## config.mk

```make
export PLATFORM = asap7
export DESIGN_NAME = regs_ctrl
export DESIGN_NICKNAME = d
export VERILOG_FILES = /design/src/rtl/regs_ctrl_pkg.sv /design/src/rtl/regs_ctrl.sv
export SDC_FILE = /design/constraint.sdc
export NUM_CORES = 1
export LEC_CHECK = 0
export BUFFER_PORTS_ARGS = -buffer_cell BUFx3_ASAP7_75t_R
export CAP_MARGIN = 40
export CORE_MARGIN = 1.5
export CORE_UTILIZATION = 52
export CORNER = BC
export DETAILED_ROUTE_END_ITERATION = 6
export GPL_ROUTABILITY_DRIVEN = 0
export GPL_TIMING_DRIVEN = 0
export PLACE_DENSITY = 0.81
export SYNTH_ARGS = -nofsm -noshare
export SYNTH_HDL_FRONTEND = slang
export SYNTH_SLANG_ARGS = --single-unit
```

## constraint.sdc

```tcl
# times in ps, capacitances in fF
create_clock -name clk -period 235 [get_ports clk]
set_input_delay 11.75 -clock clk [delete_from_list [all_inputs] [get_ports clk]]
set_output_delay 11.75 -clock clk [all_outputs]
set_load 0.5 [all_outputs]
```

## src/rtl/regs_ctrl_pkg.sv

```systemverilog
// regs_ctrl_pkg: shared types and default constants for the host protocol controller
// that sits between the UART byte interfaces and the configuration register bank.
//   state_e  - controller states
//   tx_sel_e - source of the next transmitted byte (register data or acknowledge)
package regs_ctrl_pkg;

    typedef enum logic [2:0] {
        StIdle,
        StWrData,
        StWrCommit,
        StRdLoad,
        StTxSend,
        StTxWait,
        StTxShift
    } state_e;

    typedef enum logic {
        TxSelData,
        TxSelAck
    } tx_sel_e;

    localparam int unsigned DefNBytes    = 11;
    localparam int unsigned DefTimeoutCyc = 5_000_000;
    localparam logic [7:0]  DefCmdWr     = 8'h57;  // 'W'
    localparam logic [7:0]  DefCmdRd     = 8'h52;  // 'R'
    localparam logic [7:0]  DefAckByte   = 8'h4B;  // 'K'

endpackage

```

## src/rtl/regs_ctrl.sv

```systemverilog
// regs_ctrl: host protocol controller between the UART and the configuration register bank.
// Decodes command bytes, shifts write frames into the bank and commits them (answering with
// an acknowledge byte), loads and serialises read frames, and aborts stalled write frames.
// Ports:
//   clk, rst_n         - clock, asynchronous active-low reset
//   rx_data, rx_valid  - received byte and its one-cycle strobe
//   tx_busy, txdw      - UART TX busy, current TX byte from the register bank
//   rxdw               - payload byte to the register bank
//   shift_rxregs, load_confregs, load_txregs, shift_txregs - register bank strobes
//   tx_data, tx_start  - byte and one-cycle start request to UART TX
//   busy               - controller not idle
//   cmd_err, timeout_err - one-cycle error pulses
module regs_ctrl
    import regs_ctrl_pkg::*;
#(
    parameter int unsigned N_BYTES     = DefNBytes,
    parameter int unsigned TIMEOUT_CYC = DefTimeoutCyc,
    parameter logic [7:0]  CMD_WR      = DefCmdWr,
    parameter logic [7:0]  CMD_RD      = DefCmdRd,
    parameter logic [7:0]  ACK_BYTE    = DefAckByte
) (
    input  logic       clk,
    input  logic       rst_n,
    input  logic [7:0] rx_data,
    input  logic       rx_valid,
    input  logic       tx_busy,
    input  logic [7:0] txdw,
    output logic [7:0] rxdw,
    output logic       shift_rxregs,
    output logic       load_confregs,
    output logic       load_txregs,
    output logic       shift_txregs,
    output logic [7:0] tx_data,
    output logic       tx_start,
    output logic       busy,
    output logic       cmd_err,
    output logic       timeout_err
);

    localparam int unsigned TimerW   = (TIMEOUT_CYC > 2) ? $clog2(TIMEOUT_CYC) : 1;
    localparam logic [3:0]  LastIdx  = 4'(N_BYTES - 1);
    localparam logic [TimerW-1:0] TimerMax = TimerW'(TIMEOUT_CYC - 1);

    state_e              state_q, state_d;
    tx_sel_e             tx_sel_q, tx_sel_d;
    logic [3:0]          cnt_q, cnt_d;
    logic [TimerW-1:0]   timer_q, timer_d;
    logic                seen_busy_q, seen_busy_d;  // tx_busy rose during TX_WAIT

    logic [7:0] rxdw_q, rxdw_d, tx_data_q, tx_data_d;
    logic shift_rx_q, shift_rx_d, load_conf_q, load_conf_d;
    logic load_tx_q, load_tx_d, shift_tx_q, shift_tx_d;
    logic tx_start_q, tx_start_d, busy_q, busy_d;
    logic cmd_err_q, cmd_err_d, timeout_err_q, timeout_err_d;

    always_comb begin
        state_d       = state_q;
        tx_sel_d      = tx_sel_q;
        cnt_d         = cnt_q;
        timer_d       = timer_q;
        seen_busy_d   = seen_busy_q;
        rxdw_d        = rxdw_q;
        tx_data_d     = tx_data_q;
        shift_rx_d    = 1'b0;
        load_conf_d   = 1'b0;
        load_tx_d     = 1'b0;
        shift_tx_d    = 1'b0;
        tx_start_d    = 1'b0;
        cmd_err_d     = 1'b0;
        timeout_err_d = 1'b0;

        unique case (state_q)
            StIdle: begin
                if (rx_valid) begin
                    if (rx_data == CMD_WR) begin
                        cnt_d   = '0;
                        timer_d = '0;
                        state_d = StWrData;
                    end else if (rx_data == CMD_RD) begin
                        cnt_d     = '0;
                        // Raised on entry so the bank has loaded before TX_SEND samples txdw.
                        load_tx_d = 1'b1;
                        state_d   = StRdLoad;
                    end else begin
                        cmd_err_d = 1'b1;
                    end
                end
            end
            StWrData: begin
                if (rx_valid) begin
                    rxdw_d     = rx_data;
                    shift_rx_d = 1'b1;
                    timer_d    = '0;
                    if (cnt_q == LastIdx) begin
                        state_d = StWrCommit;
                    end else begin
                        cnt_d = cnt_q + 4'd1;
                    end
                end else if (timer_q == TimerMax) begin
                    timeout_err_d = 1'b1;
                    state_d       = StIdle;
                end else begin
                    timer_d = timer_q + 1'b1;
                end
            end
            StWrCommit: begin
                // Last shift_rxregs is high during this cycle; commit follows it.
                load_conf_d = 1'b1;
                tx_sel_d    = TxSelAck;
                state_d     = StTxSend;
            end
            StRdLoad: begin
                tx_sel_d = TxSelData;
                state_d  = StTxSend;
            end
            StTxSend: begin
                if (!tx_busy) begin
                    tx_data_d   = (tx_sel_q == TxSelAck) ? ACK_BYTE : txdw;
                    tx_start_d  = 1'b1;
                    seen_busy_d = 1'b0;
                    state_d     = StTxWait;
                end
            end
            StTxWait: begin
                if (tx_busy) begin
                    seen_busy_d = 1'b1;
                end else if (seen_busy_q) begin
                    if (tx_sel_q == TxSelAck || cnt_q == LastIdx) begin
                        state_d = StIdle;
                    end else begin
                        // Raised on entry so txdw has advanced before the next TX_SEND.
                        shift_tx_d = 1'b1;
                        state_d    = StTxShift;
                    end
                end
            end
            StTxShift: begin
                cnt_d   = cnt_q + 4'd1;
                state_d = StTxSend;
            end
            default: state_d = StIdle;
        endcase

        busy_d = (state_d != StIdle);
    end

    always_ff @(posedge clk or negedge rst_n) begin
        if (!rst_n) begin
            state_q       <= StIdle;
            tx_sel_q      <= TxSelData;
            cnt_q         <= '0;
            timer_q       <= '0;
            seen_busy_q   <= 1'b0;
            rxdw_q        <= '0;
            tx_data_q     <= '0;
            shift_rx_q    <= 1'b0;
            load_conf_q   <= 1'b0;
            load_tx_q     <= 1'b0;
            shift_tx_q    <= 1'b0;
            tx_start_q    <= 1'b0;
            busy_q        <= 1'b0;
            cmd_err_q     <= 1'b0;
            timeout_err_q <= 1'b0;
        end else begin
            state_q       <= state_d;
            tx_sel_q      <= tx_sel_d;
            cnt_q         <= cnt_d;
            timer_q       <= timer_d;
            seen_busy_q   <= seen_busy_d;
            rxdw_q        <= rxdw_d;
            tx_data_q     <= tx_data_d;
            shift_rx_q    <= shift_rx_d;
            load_conf_q   <= load_conf_d;
            load_tx_q     <= load_tx_d;
            shift_tx_q    <= shift_tx_d;
            tx_start_q    <= tx_start_d;
            busy_q        <= busy_d;
            cmd_err_q     <= cmd_err_d;
            timeout_err_q <= timeout_err_d;
        end
    end

    assign rxdw          = rxdw_q;
    assign shift_rxregs  = shift_rx_q;
    assign load_confregs = load_conf_q;
    assign load_txregs   = load_tx_q;
    assign shift_txregs  = shift_tx_q;
    assign tx_data       = tx_data_q;
    assign tx_start      = tx_start_q;
    assign busy          = busy_q;
    assign cmd_err       = cmd_err_q;
    assign timeout_err   = timeout_err_q;

endmodule

```

## Yosys cells after proc, flatten, opt, wreduce, memory -nomap -nowiden

Cells that the tools add are included.

| operators by class | value |
|---|---|
| div/mod/pow operators | 0 |
| multiply operators | 0 |
| magnitude comparators | 0 |
| muxes and demuxes | 47 |
| add/sub/neg operators | 2 |
| shifts and indexed selects | 0 |
| bitwise gates (word level) | 1 |
| reductions and logical operators | 13 |
| eq/ne operators | 18 |

Operators with widths:

| cell | count |
|---|---|
| $mux W23 | 4 |
| $pmux W23 S2 | 1 |
| $mux W3 | 10 |
| $add A23 B1 Y23 const B | 1 |
| $eq A23 B23 Y1 const B | 1 |
| $mux W1 | 22 |
| $mux W4 | 5 |
| $eq A8 B7 Y1 const B | 2 |
| $pmux W3 S5 | 1 |
| $ne A2 B2 Y1 const B | 6 |
| $pmux W4 S3 | 1 |
| $eq A3 B3 Y1 const B | 3 |
| $mux W8 | 1 |
| $eq A3 B2 Y1 const B | 2 |
| $ne A3 B3 Y1 const B | 2 |
| $reduce_bool A2 Y1 | 3 |
| $reduce_bool A3 Y1 | 2 |
| $reduce_and A5 Y1 | 1 |
| $add A4 B1 Y4 const B | 1 |
| $eq A4 B4 Y1 const B | 1 |
| $pmux W1 S2 | 2 |
| $reduce_and A2 Y1 | 2 |
| $reduce_and A4 Y1 | 1 |
| $eq A3 B1 Y1 const B | 1 |
| 5 further kinds | 5 |

| storage, ports and cells | value |
|---|---|
| memory bits (read-only) | 0 |
| memories kept | 0 |
| output and inout port bits | 24 |
| memory bits (writable) | 0 |
| latch bits | 0 |
| logic and storage cells | 96 |
| bits in registers | 56 |

## Logic depth before layout (Yosys ltp)

Gate-level depths: netlist of the first run.

| depth | value |
|---|---|
| word-level depth | 7 |
| depth in mapped cells | 9 |
| mapped depth without buffers | 6 |

## Least setup slack after synthesis of the first run

No wires, ideal clock.

| timing path | value |
|---|---|
| kind | register to register |
| from | reg timer_q[0] |
| to | reg timer_q[6] |
| slack | -25.1 ps |
| buffers on the path | 1 |
| cell stages (with the launch flop) | 8 |
| arrival | 245.5 ps |
| cell sequence | DFFASRHQNx1 > OR4x1 > OR4x1 > OR4x2 > OAI21x1 > BUFx2 > OA21x2 > OA21x2 |

| between the ends | value |
|---|---|
| longest elaborated chain between the ends | 4 |

RTL lines:

| item | line | source |
|---|---|---|
| start: declaration | regs_ctrl.sv:47 | `logic [TimerW-1:0] timer_q, timer_d;` |
| start signal: assignment | regs_ctrl.sv:168 | `timer_q <= timer_d;` |
| $add A23 B1 Y23 | regs_ctrl.sv:103 | `timer_d = timer_q + 1'b1;` |
| $mux W23 | regs_ctrl.sv:99 | `end else if (timer_q == TimerMax) begin` |
| $mux W23 | regs_ctrl.sv:90 | `if (rx_valid) begin` |
| $pmux W23 S2 | regs_ctrl.sv:72 | `unique case (state_q)` |

Parallel ways exist; a longest one is shown, timed or not. The select of a mux whose other input is x is not followed.
A chain may end at the register's enable or synchronous reset.

## Worst setup path after layout of the first run

| timing path | value |
|---|---|
| from | reg timer_q[0] |
| to | reg timer_q[5] |

The elaborated chain is that of the path after synthesis.

==> results of run 1 <==
## cell usage in the layout, fill, tap and decap left out, drive strengths merged
master	instances
OAI21	18
NOR2	13
BUF	123
INV	47
OA21	15
AND2	12
AND3	17
OA211	11
AOI21	3
OR2	10
AOI211	4
AO32	1
XNOR2	1
NAND2	8
OR3	20
TIEHI	56
AO22	1
DFFASRHQN	56
OR5	5
OR4	14
AND4	2
AO21	23
AND5	3
## path summary, 6_finish.rpt
path	cells past startpoint	startpoint	end	slack, ps
min	4	rx_data[7]	rxdw[7]	3
min in group asynchronous	5	rst_n	timer_q[22]	11
max reg2reg	8	timer_q[0]	timer_q[5]	-4
max	8	timer_q[0]	timer_q[5]	-4
min reg2reg	1	timer_q[10]	timer_q[10]	47
max in group asynchronous	5	rst_n	timer_q[11]	167
## cells by family (layout without fill, tap and decap cells)
family                    count (synthesis)  in the layout  share of synthesized area (%)
and+or+nand+nor                         104            104                           22.8
other                                     1             56                          0.104
DFF                                      56             56                           50.4
AOI/OAI and AO/OA                        75             76                           19.2
xor gates and xnor gates                  1              1                          0.381
buffers and inverters                    59            170                           7.10
## power by group through the flow
| stage | Combinational [W] | Sequential (W) | Clock, W |
|---|---|---|---|
| after CTS | 0.000723 | 0.000458 | 0.000180 |
| after global routing | 0.000812 | 0.000463 | 0.000190 |
| after floorplan | 0.000487 | 0.000471 | 0 |
| final | 0.000781 | 0.000459 | 0.000179 |
| after detailed placement | 0.000645 | 0.000477 | 0 |
| after global placement | 0.000639 | 0.000474 | 0 |
## cell usage after synthesis (all sizes together)
| master | count |
|---|---|
| AND3 | 17 |
| AOI211 | 4 |
| AOI21 | 3 |
| NAND2 | 8 |
| AND2 | 12 |
| TIEHI | 1 |
| AND5 | 3 |
| OA211 | 11 |
| AND4 | 2 |
| OR2 | 10 |
| OAI21 | 17 |
| OR4 | 14 |
| BUF | 13 |
| XNOR2 | 1 |
| NOR2 | 13 |
| OR3 | 20 |
| OR5 | 5 |
| AO32 | 1 |
| INV | 46 |
| AO22 | 1 |
| OA21 | 15 |
| DFFASRHQN | 56 |
| AO21 | 23 |
## repair_timing
item,CTS,global route
pin swaps,6,10
endpoints found under the setup margin,25,24
cloned,1,3
setup buffers,8,8
endpoints found under the hold margin,76,3
hold buffers,38,3
resized for setup,4,14
## stage by stage
step	util, %	instance area [um^2]	hold slack (ps)
floorplan	-	44.7	-5.15
global placement	65.0	50.4	26.3
detailed placement	65.0	50.4	26.4
CTS	70.8	54.8	0.121
global route	73.0	56.6	0.299
finish	73.0	56.6	3.19
## per-layer routing
metal	vias to the layer above	global-route usage (%)	wire (um)
M2	1848	17.7	331
M6	0	0	0
M3	244	14.8	447
M5	0	1.61	16
M4	22	2.51	110
M1	1291	-	-
M7	-	0	0
## layout make-up
type	instances	area, um^2
plain buffers	13	1.40
well taps	64	1.87
flip-flops and latches	56	21.2
tie cells	56	2.45
clock buffers	7	0.671
inverters	46	2.04
clock inverters	1	0.0729
multi-input cells	181	18.3
fillers	376	20.9
repair buffers	103	8.51
## state kept, by name (all words and copies together), names as in the netlist, 3 cells and up
| register | count |
|---|---|
| state_q | 3 |
| timer_q | 23 |
| tx_data | 8 |
| cnt_q | 4 |
| rxdw | 8 |
## worst max-delay path, stage by stage (launching register included)
cell and delay, ps:
DFFASRHQNx1 49, OR4x1 32, OR4x1 31, OR4x2 37, BUFx3 17, OAI21x1 18, BUFx6f 19, OAI21x1 7
OA211x2 27
==> flow_metrics.tcl, run 1 <==
set metrics [dict create \
    syn_area_per_cell_um2 0.142 \
    pwr-share-clk_pct 12.6 \
    skew_ps 4.78 \
    die_y_um 12 \
    power_density_mw_per_mm2 25100 \
    nets 482 \
    seqPwrFrac_pct 32.3 \
    core_um2 77.4 \
    status "finished with violations" \
    p_int_w 0.000889 \
    cts-root-buf "BUFx2" \
    rsz0062_at_grt "yes" \
    portBuffers 43 \
    path_class "reg -> reg" \
    hp-class "in -> reg" \
    slew_headroom_pct 55.3 \
    worst-endpoint-required_ps 280 \
    synthesis.area_um2 42.1 \
    cts_buffer_depth 2 \
    netlist_top_cells_area "DFFASRHQNx1, AO21x1, OAI21x1" \
    setup_viol 11 \
    num_antenna_cells 0 \
    die_width_um 12 \
    grt_pass1_wl_mm 1.46 \
    yosys.cell_types.count 25 \
    drc 0 \
    setup_slack_ps -3.85 \
    drt_iter0_markers 122 \
    violations "negative setup slack" \
    yosys_warnings 1 \
    p_sw_share_pct 37.3 \
    dr.pass1.iters 4 \
    p_total_w 0.00142 \
    maxCapViolCount 0 \
    vias_per_cell 6.46 \
    worstPathArrival_ps 284 \
    start_kind "register" \
    yosys.area.top_type "DFFASRHQNx1" \
    share_comb_of_total_power_pct 55.1 \
    hpwl_um 581 \
    num_vias 3405 \
    peakVddDrop_v 0.00660 \
    slew_viol_final 0 \
    synth_top_area_share_pct 50.4 \
    cts_buffers 5 \
    drt_wl_total_um 906 \
    wl_per_cell_um 1.72 \
    fin_crit_sh_pct 102 \
    syn_inst 296 \
    layoutNonFillerInstCount 527 \
    path_max_fanout 5 \
    rows 32 \
    drive_above_1_share_pct 39.5 \
    insertion_delay_ps 44 \
    ctsHtreeMaxLevel 2 \
    cts_tree "done" \
    leakage_nw 29.0 \
    track_usage_pct 7.50 \
    cp-end-kind "register" \
    max_freq_mhz 4190 \
    area_growth_pct 34.3 \
    yosysSeqAreaShare_pct 50.4 \
    dp.cells 458 \
    start_util_pct 54.4 \
    ant_nets 0 \
    gr-total-overflow 0 \
    io_pins 44 \
    grt_pass1_vias 3021 \
    grt_max_degree 45 \
    worst_pin_slew_ps 143 \
    cts_num_sinks 56 \
    clkTransAtPathRegs_ps 36 \
    post-place-ws_ps -28.0 \
    p_sw_w 0.000529 \
    die-area_um2 144 \
    ys_ff_latch 56 \
    hold_viol_final 0 \
    min_period_ps 239 \
    finalSetupTns_ps -20.3 \
]
Power figures use the tool's default switching activity.
==> run 2: changes to the inputs <==
==> config.mk (replaced) <==
export PLATFORM = asap7
export DESIGN_NAME = regs_ctrl
export DESIGN_NICKNAME = d
export VERILOG_FILES = /design/src/rtl/regs_ctrl_pkg.sv /design/src/rtl/regs_ctrl.sv
export SDC_FILE = /design/constraint.sdc
export NUM_CORES = 1
export LEC_CHECK = 0
export CAP_MARGIN = 40
export CORE_MARGIN = 1.5
export CORE_UTILIZATION = 57
export CORNER = BC
export DETAILED_ROUTE_END_ITERATION = 6
export DONT_BUFFER_PORTS = 1
export GPL_ROUTABILITY_DRIVEN = 0
export GPL_TIMING_DRIVEN = 0
export PLACE_DENSITY = 0.82
export SYNTH_ARGS = -nofsm -noshare
export SYNTH_HDL_FRONTEND = slang
export SYNTH_SLANG_ARGS = --single-unit
==> run 2 against run 1 <==
Effect of this change:
- the run still ends with negative setup slack unresolved
- clock power barely moved
- die area fell by 6.6%
- critical path depth is 1 lower
- total power is 6.5% lower
- core utilization rose by 2.1 points
- largest power group unchanged
- via count decreased by 3.8%
- highest routed layer unchanged
==> flow_metrics.tcl, run 2 (synthesis gave the netlist of run 1 again) <==
set metrics [dict create \
    drt_wl_total_um 875 \
    finalSetupTns_ps -6.44 \
    wl_m4_um 114 \
    grt_pass1_vias 3012 \
    hold_start "rx_data[0]" \
    path_class "reg -> reg" \
    cp-end-kind "register" \
    hp-class "in -> reg" \
    ant_nets 0 \
    clkTransAtPathRegs_ps 36 \
    reg2reg_setup_slack_ps -2 \
    power_density_mw_per_mm2 24700 \
    max_freq_mhz 4220 \
    start_util_pct 59.0 \
    fillers 357 \
    nets 451 \
    start_kind "register" \
    grt_pass1_wl_mm 1.39 \
    drt_iter0_markers 91 \
    reg2regPathDepth 7 \
    top_register "timer_q" \
    wl_m2_um 290 \
    whs_endpoint "timer_q[19]" \
    rsz0062_at_grt "yes" \
    fin_crit_sh_pct 101 \
    max_stage_delay_ps 48 \
    wl_per_cell_um 1.77 \
    hold_viol_final 0 \
    postPlaceCellArea_um2 46.6 \
    cp_cell_sequence "OR4x1 -> OR4x1 -> OR4x2 -> OAI21x1 -> BUFx6f -> OA21x2 -> OA21x2" \
    wl_m3_um 446 \
    hold-path-cell-count 3 \
    die_y_um 11.6 \
    drive_above_1_share_pct 35.2 \
    final_common_cell "BUFx2" \
    slew_headroom_pct 73.0 \
    track_usage_pct 7.73 \
    die_width_um 11.6 \
    violations "negative setup slack" \
    io_pins 44 \
    grt_max_degree 57 \
    leakage_nw 26.6 \
    dr.pass1.iters 4 \
    num_vias 3274 \
    skew_ps 5.77 \
    status "finished with violations" \
    slew_viol_final 0 \
    setup_viol 5 \
    cts_buffers 5 \
    cts_buffer_depth 2 \
    worstReg2RegEnd "timer_q[6]" \
    num_antenna_cells 0 \
    cts-root-buf "BUFx2" \
    peakVddDrop_v 0.00718 \
    mostFrequentLayoutCells "BUFx2, DFFASRHQNx1, TIEHIx1" \
    portBuffers 0 \
    area_growth_pct 27.3 \
    cts_num_sinks 56 \
    rr_startpoint "timer_q[1]" \
    ctsHtreeMaxLevel 2 \
    die-area_um2 134 \
    final_cell_area_um2 53.6 \
    cts_tree "done" \
    path_max_fanout 10 \
    min_period_ps 237 \
    maxCapViolCount 0 \
    slowest_stage "DFFASRHQNx1" \
    largest_reg_flops 23 \
    drc 0 \
    rows 31 \
    setup_slack_ps -1.79 \
    vias_per_cell 6.63 \
    worst-endpoint-required_ps 267 \
    core_um2 71.4 \
    gr-total-overflow 0 \
    worstPathArrival_ps 269 \
    worst_pin_slew_ps 86.5 \
    hpwl_um 580 \
    insertion_delay_ps 44 \
]
[run 2: cell count changes in the layout (fill, tap and decap cells not counted)]
cell	before	now
AO21x1	21	22
AO21x2	2	1
BUFx12	1	0
BUFx16f	0	1
BUFx2	54	69
BUFx3	60	15
BUFx4f	0	1
BUFx6f	8	5
BUFx8	0	2
OAI21x1	18	17
[run 2: worst max-delay path: cells and delay by family (launching register included)]
kind	cells	cell delay, ps
DFF	1	48
AOI/OAI and AO/OA	3	54
and+or+nand+nor	3	99
buffers and inverters	1	21
[run 2: worst max-delay path by stage]
stage	start	to	slack, ps	depth (start not counted)
6_report	timer_q[1]	timer_q[6]	-2	7
2_1_floorplan	timer_q[0]	timer_q[5]	-12	7
3_5_place_dp	timer_q[0]	timer_q[2]	-30	7
5_1_grt	timer_q[0]	timer_q[6]	-6	7
3_3_place_gp	timer_q[0]	timer_q[2]	-29	6
4_1_cts	timer_q[1]	timer_q[6]	-0.8	7
[run 2: through the flow]
stage / total power (W) / instances / utilization [%] / setup slack, ps / hold slack [ps]
floorplan: 0.000958 / 351 / - / -12.2 / -5.15
global placement: 0.00101 / 413 / 65.2 / -29.5 / -3.85
detailed placement: 0.00102 / 413 / 65.2 / -30.4 / -3.90
CTS: 0.00130 / 485 / 73.2 / -0.792 / 1.44
global route: 0.00137 / 494 / 75.1 / -6.26 / 0.182
finish: 0.00133 / 494 / 75.1 / -1.79 / 0.668
[run 2: routing by layer]
metal | vias to the layer above | GRT usage, % | part of all wire [%]
M4 | 32 | 3.00 | 13
M6 | 0 | 0 | 0
M1 | 1227 | - | -
M2 | 1754 | 16.8 | 33
M3 | 261 | 16.2 | 51
M5 | 0 | 1.76 | 2.6
M7 | - | 0 | 0
[run 2: repair_timing]
| action | 4_1_cts | 5_1_grt |
|---|---|---|
| endpoints found under the setup margin | 25 | 21 |
| hold buffers | 54 | 5 |
| gates resized for setup | 5 | 9 |
| endpoints found under the hold margin | 83 | 29 |
| pin swaps | 4 | 3 |
| setup buffers | 10 | 3 |
[run 2: power breakdown]
| group | leakage, nW | total [W] | internal, W | switching (W) |
|---|---|---|---|---|
| Clock | 0.571 | 0.000181 | 0.0000703 | 0.000110 |
| Sequential | 6.01 | 0.000459 | 0.000416 | 0.0000429 |
| Combinational | 20.0 | 0.000687 | 0.000337 | 0.000350 |
[run 2: layout make-up]
cell class | instances | area, um^2 | area share [%]
flip-flops and latches | 56 | 21.2 | 39.6
multi-input cells | 180 | 18.2 | 33.9
repair buffers | 73 | 5.82 | 10.8
tie cells | 56 | 2.45 | 4.57
inverters | 46 | 2.04 | 3.81
well taps | 62 | 1.81 | 3.37
plain buffers | 13 | 1.33 | 2.47
clock buffers | 7 | 0.714 | 1.33
clock inverters | 1 | 0.0729 | 0.136
==> run 3: changes to the inputs <==
--- a/config.mk
+++ b/config.mk
@@ -7,13 +7,13 @@
 export LEC_CHECK = 0
 export CAP_MARGIN = 40
 export CORE_MARGIN = 1.5
-export CORE_UTILIZATION = 57
+export CORE_UTILIZATION = 63
 export CORNER = BC
 export DETAILED_ROUTE_END_ITERATION = 6
 export DONT_BUFFER_PORTS = 1
 export GPL_ROUTABILITY_DRIVEN = 0
 export GPL_TIMING_DRIVEN = 0
-export PLACE_DENSITY = 0.82
+export PLACE_DENSITY = 0.85
 export SYNTH_ARGS = -nofsm -noshare
 export SYNTH_HDL_FRONTEND = slang
 export SYNTH_SLANG_ARGS = --single-unit
==> constraint.sdc (replaced) <==
# times in ps, capacitances in fF
create_clock -name clk -period 230 [get_ports clk]
set_input_delay 11.5 -clock clk [delete_from_list [all_inputs] [get_ports clk]]
set_output_delay 11.5 -clock clk [all_outputs]
set_load 0.5 [all_outputs]
==> run 3 against run 2 <==
Effect of this change:
- the flow still finishes with violations (negative setup slack)
- final area grew 0.16%
- via count grew 3.2%
- worst hold slack gained 2.2 ps
- critical endpoint unchanged
- combinational power grew 3%
- sequential share of layout area shrank 0.064 points
- highest routed layer unchanged
- largest power group unchanged
- critical path depth is the same
- sequential power grew 3%
==> flow_metrics.tcl, run 3 (synthesis gave the netlist of run 1 again) <==
set metrics [dict create \
    share_comb_of_total_power_pct 51.8 \
    grt_max_degree 57 \
    seqPwrFrac_pct 34.7 \
    cts_num_sinks 56 \
    p_sw_w 0.000531 \
    wl_m3_um 477 \
    path_max_fanout 9 \
    path_class "reg -> reg" \
    ctsHtreeMaxLevel 2 \
    area_growth_pct 27.6 \
    cp_cell_sequence "OR4x1 -> OR4x1 -> OR4x2 -> OAI21x1 -> BUFx6f -> OA21x2 -> OA21x2" \
    mostFrequentLayoutCells "BUFx2, DFFASRHQNx1, TIEHIx1" \
    io_pins 44 \
    slew_viol_final 0 \
    max_freq_mhz 4140 \
    rows 29 \
    setup_slack_ps -11.5 \
    clkTransAtPathRegs_ps 39 \
    skew_ps 5.77 \
    cp-end-kind "register" \
    nets 456 \
    peakVddDrop_v 0.00750 \
    slew_headroom_pct 83.6 \
    largest_reg_flops 23 \
    wl_m2_um 291 \
    core_um2 63.8 \
    cts_tree "done" \
    finalSetupTns_ps -119 \
    post-place-ws_ps -34.8 \
    ff_latch_area_um2 21.2 \
    vias_per_cell 6.83 \
    top_register "timer_q" \
    p_int_w 0.000833 \
    p_total_w 0.00136 \
    worstPathArrival_ps 273 \
    track_usage_pct 8.82 \
    cts-root-buf "BUFx2" \
    final_common_cell "BUFx2" \
    wl_per_cell_um 1.86 \
    die_y_um 11.2 \
    utilization_pct 84.2 \
    fillers 261 \
    pwr-share-clk_pct 13.5 \
    status "finished with violations" \
    worst-endpoint-required_ps 261 \
    drive_above_1_share_pct 35.9 \
    num_vias 3380 \
    insertion_delay_ps 45 \
    cts_buffer_depth 2 \
    worst_pin_slew_ps 52.5 \
    violations "negative setup slack" \
    rsz0062_at_grt "yes" \
    ant_nets 0 \
    power_density_mw_per_mm2 25400 \
    hp-class "in -> reg" \
    max_stage_delay_ps 52 \
    dr.pass1.iters 4 \
    num_antenna_cells 0 \
    gr-total-overflow 0 \
    portBuffers 0 \
    grt_pass1_wl_mm 1.44 \
    start_util_pct 66.0 \
    wl_m4_um 128 \
    drt_iter0_markers 123 \
    start_kind "register" \
    leakage_nw 26.9 \
    maxCapViolCount 0 \
    path_delay_family "simple AND/OR/NAND/NOR gates" \
    grt_pass1_vias 3052 \
    fin_crit_sh_pct 105 \
    hpwl_um 582 \
    setup_viol 19 \
    die_width_um 11.2 \
    crit_buf_inv 1 \
    slowest_stage "DFFASRHQNx1" \
    hold_viol_final 0 \
    multi_input_area_um2 18.1 \
    p_sw_share_pct 38.9 \
    die-area_um2 125 \
    drc 0 \
    min_period_ps 241 \
    cts_buffers 5 \
    highest_layer "M5" \
    drt_wl_total_um 922 \
]
## run 3: cell types whose count changed in the layout (fill, tap and decap cells not counted), sizes merged
cell and change:
INV +1, BUF +4
## run 3: area by class of cell
class,count,area share [%]
clock inverter,2,0.299
multi-input combinational,180,33.6
timing repair buffer,79,11.9
buffer,12,2.06
tap,58,3.15
clock buffer,6,1.11
inverter,46,3.80
sequential,56,39.5
tie,56,4.56
## run 3: worst paths after layout
path / start / to / slack [ps] / cells after the start
setup / recovery: timer_q[2] / timer_q[6] / -11 / 7
hold / removal: rx_data[6] / rxdw[6] / 3 / 4
setup reg to reg: timer_q[2] / timer_q[6] / -11 / 7
hold reg to reg: timer_q[13] / timer_q[13] / 44 / 1
max in group asynchronous: rst_n / load_confregs / 192 / 5
min in group asynchronous: rst_n / state_q[1] / 9 / 5
## run 3: power groups by stage
stage	Sequential, W	Clock [W]	Combinational [W]
4_1_cts	0.000470	0.000183	0.000679
6_report	0.000473	0.000184	0.000707
3_5_place_dp	0.000490	0	0.000552
2_1_floorplan	0.000481	0	0.000498
3_3_place_gp	0.000486	0	0.000544
5_1_grt	0.000476	0.000193	0.000735
## run 3: worst register-to-register path, stage by stage (launching register included)
cell         delay (ps)
DFFASRHQNx1          52
OR4x1                32
OR4x1                31
OR4x2                37
OAI21x1              21
BUFx6f               21
OA21x2               18
OA21x2               15
## run 3: per-stage QoR
stage	hold slack (ps)	instance area, um^2	std cells
final	2.85	53.7	495
after global routing	0.133	53.7	495
after CTS	0.0693	52.6	484
after detailed placement	-4.34	46.5	409
after global placement	-4.25	46.5	409
after floorplan	-5.40	44.8	351
## run 3: timing repair
| item | in CTS | in global routing |
|---|---|---|
| setup buffers | 13 | 4 |
| pin swaps | 3 | 2 |
| resized for setup | 6 | 4 |
| hold buffers | 54 | 7 |
| hold endpoints to repair | 83 | 19 |
| endpoints found under the setup margin | 25 | 28 |
## run 3: metal layers
metal / track usage [%] / up-vias
M2: 19.2 / 1819
M7: 0 / -
M5: 1.87 / 0
M6: 0 / 0
M3: 18.6 / 291
M1: - / 1237
M4: 3.23 / 33
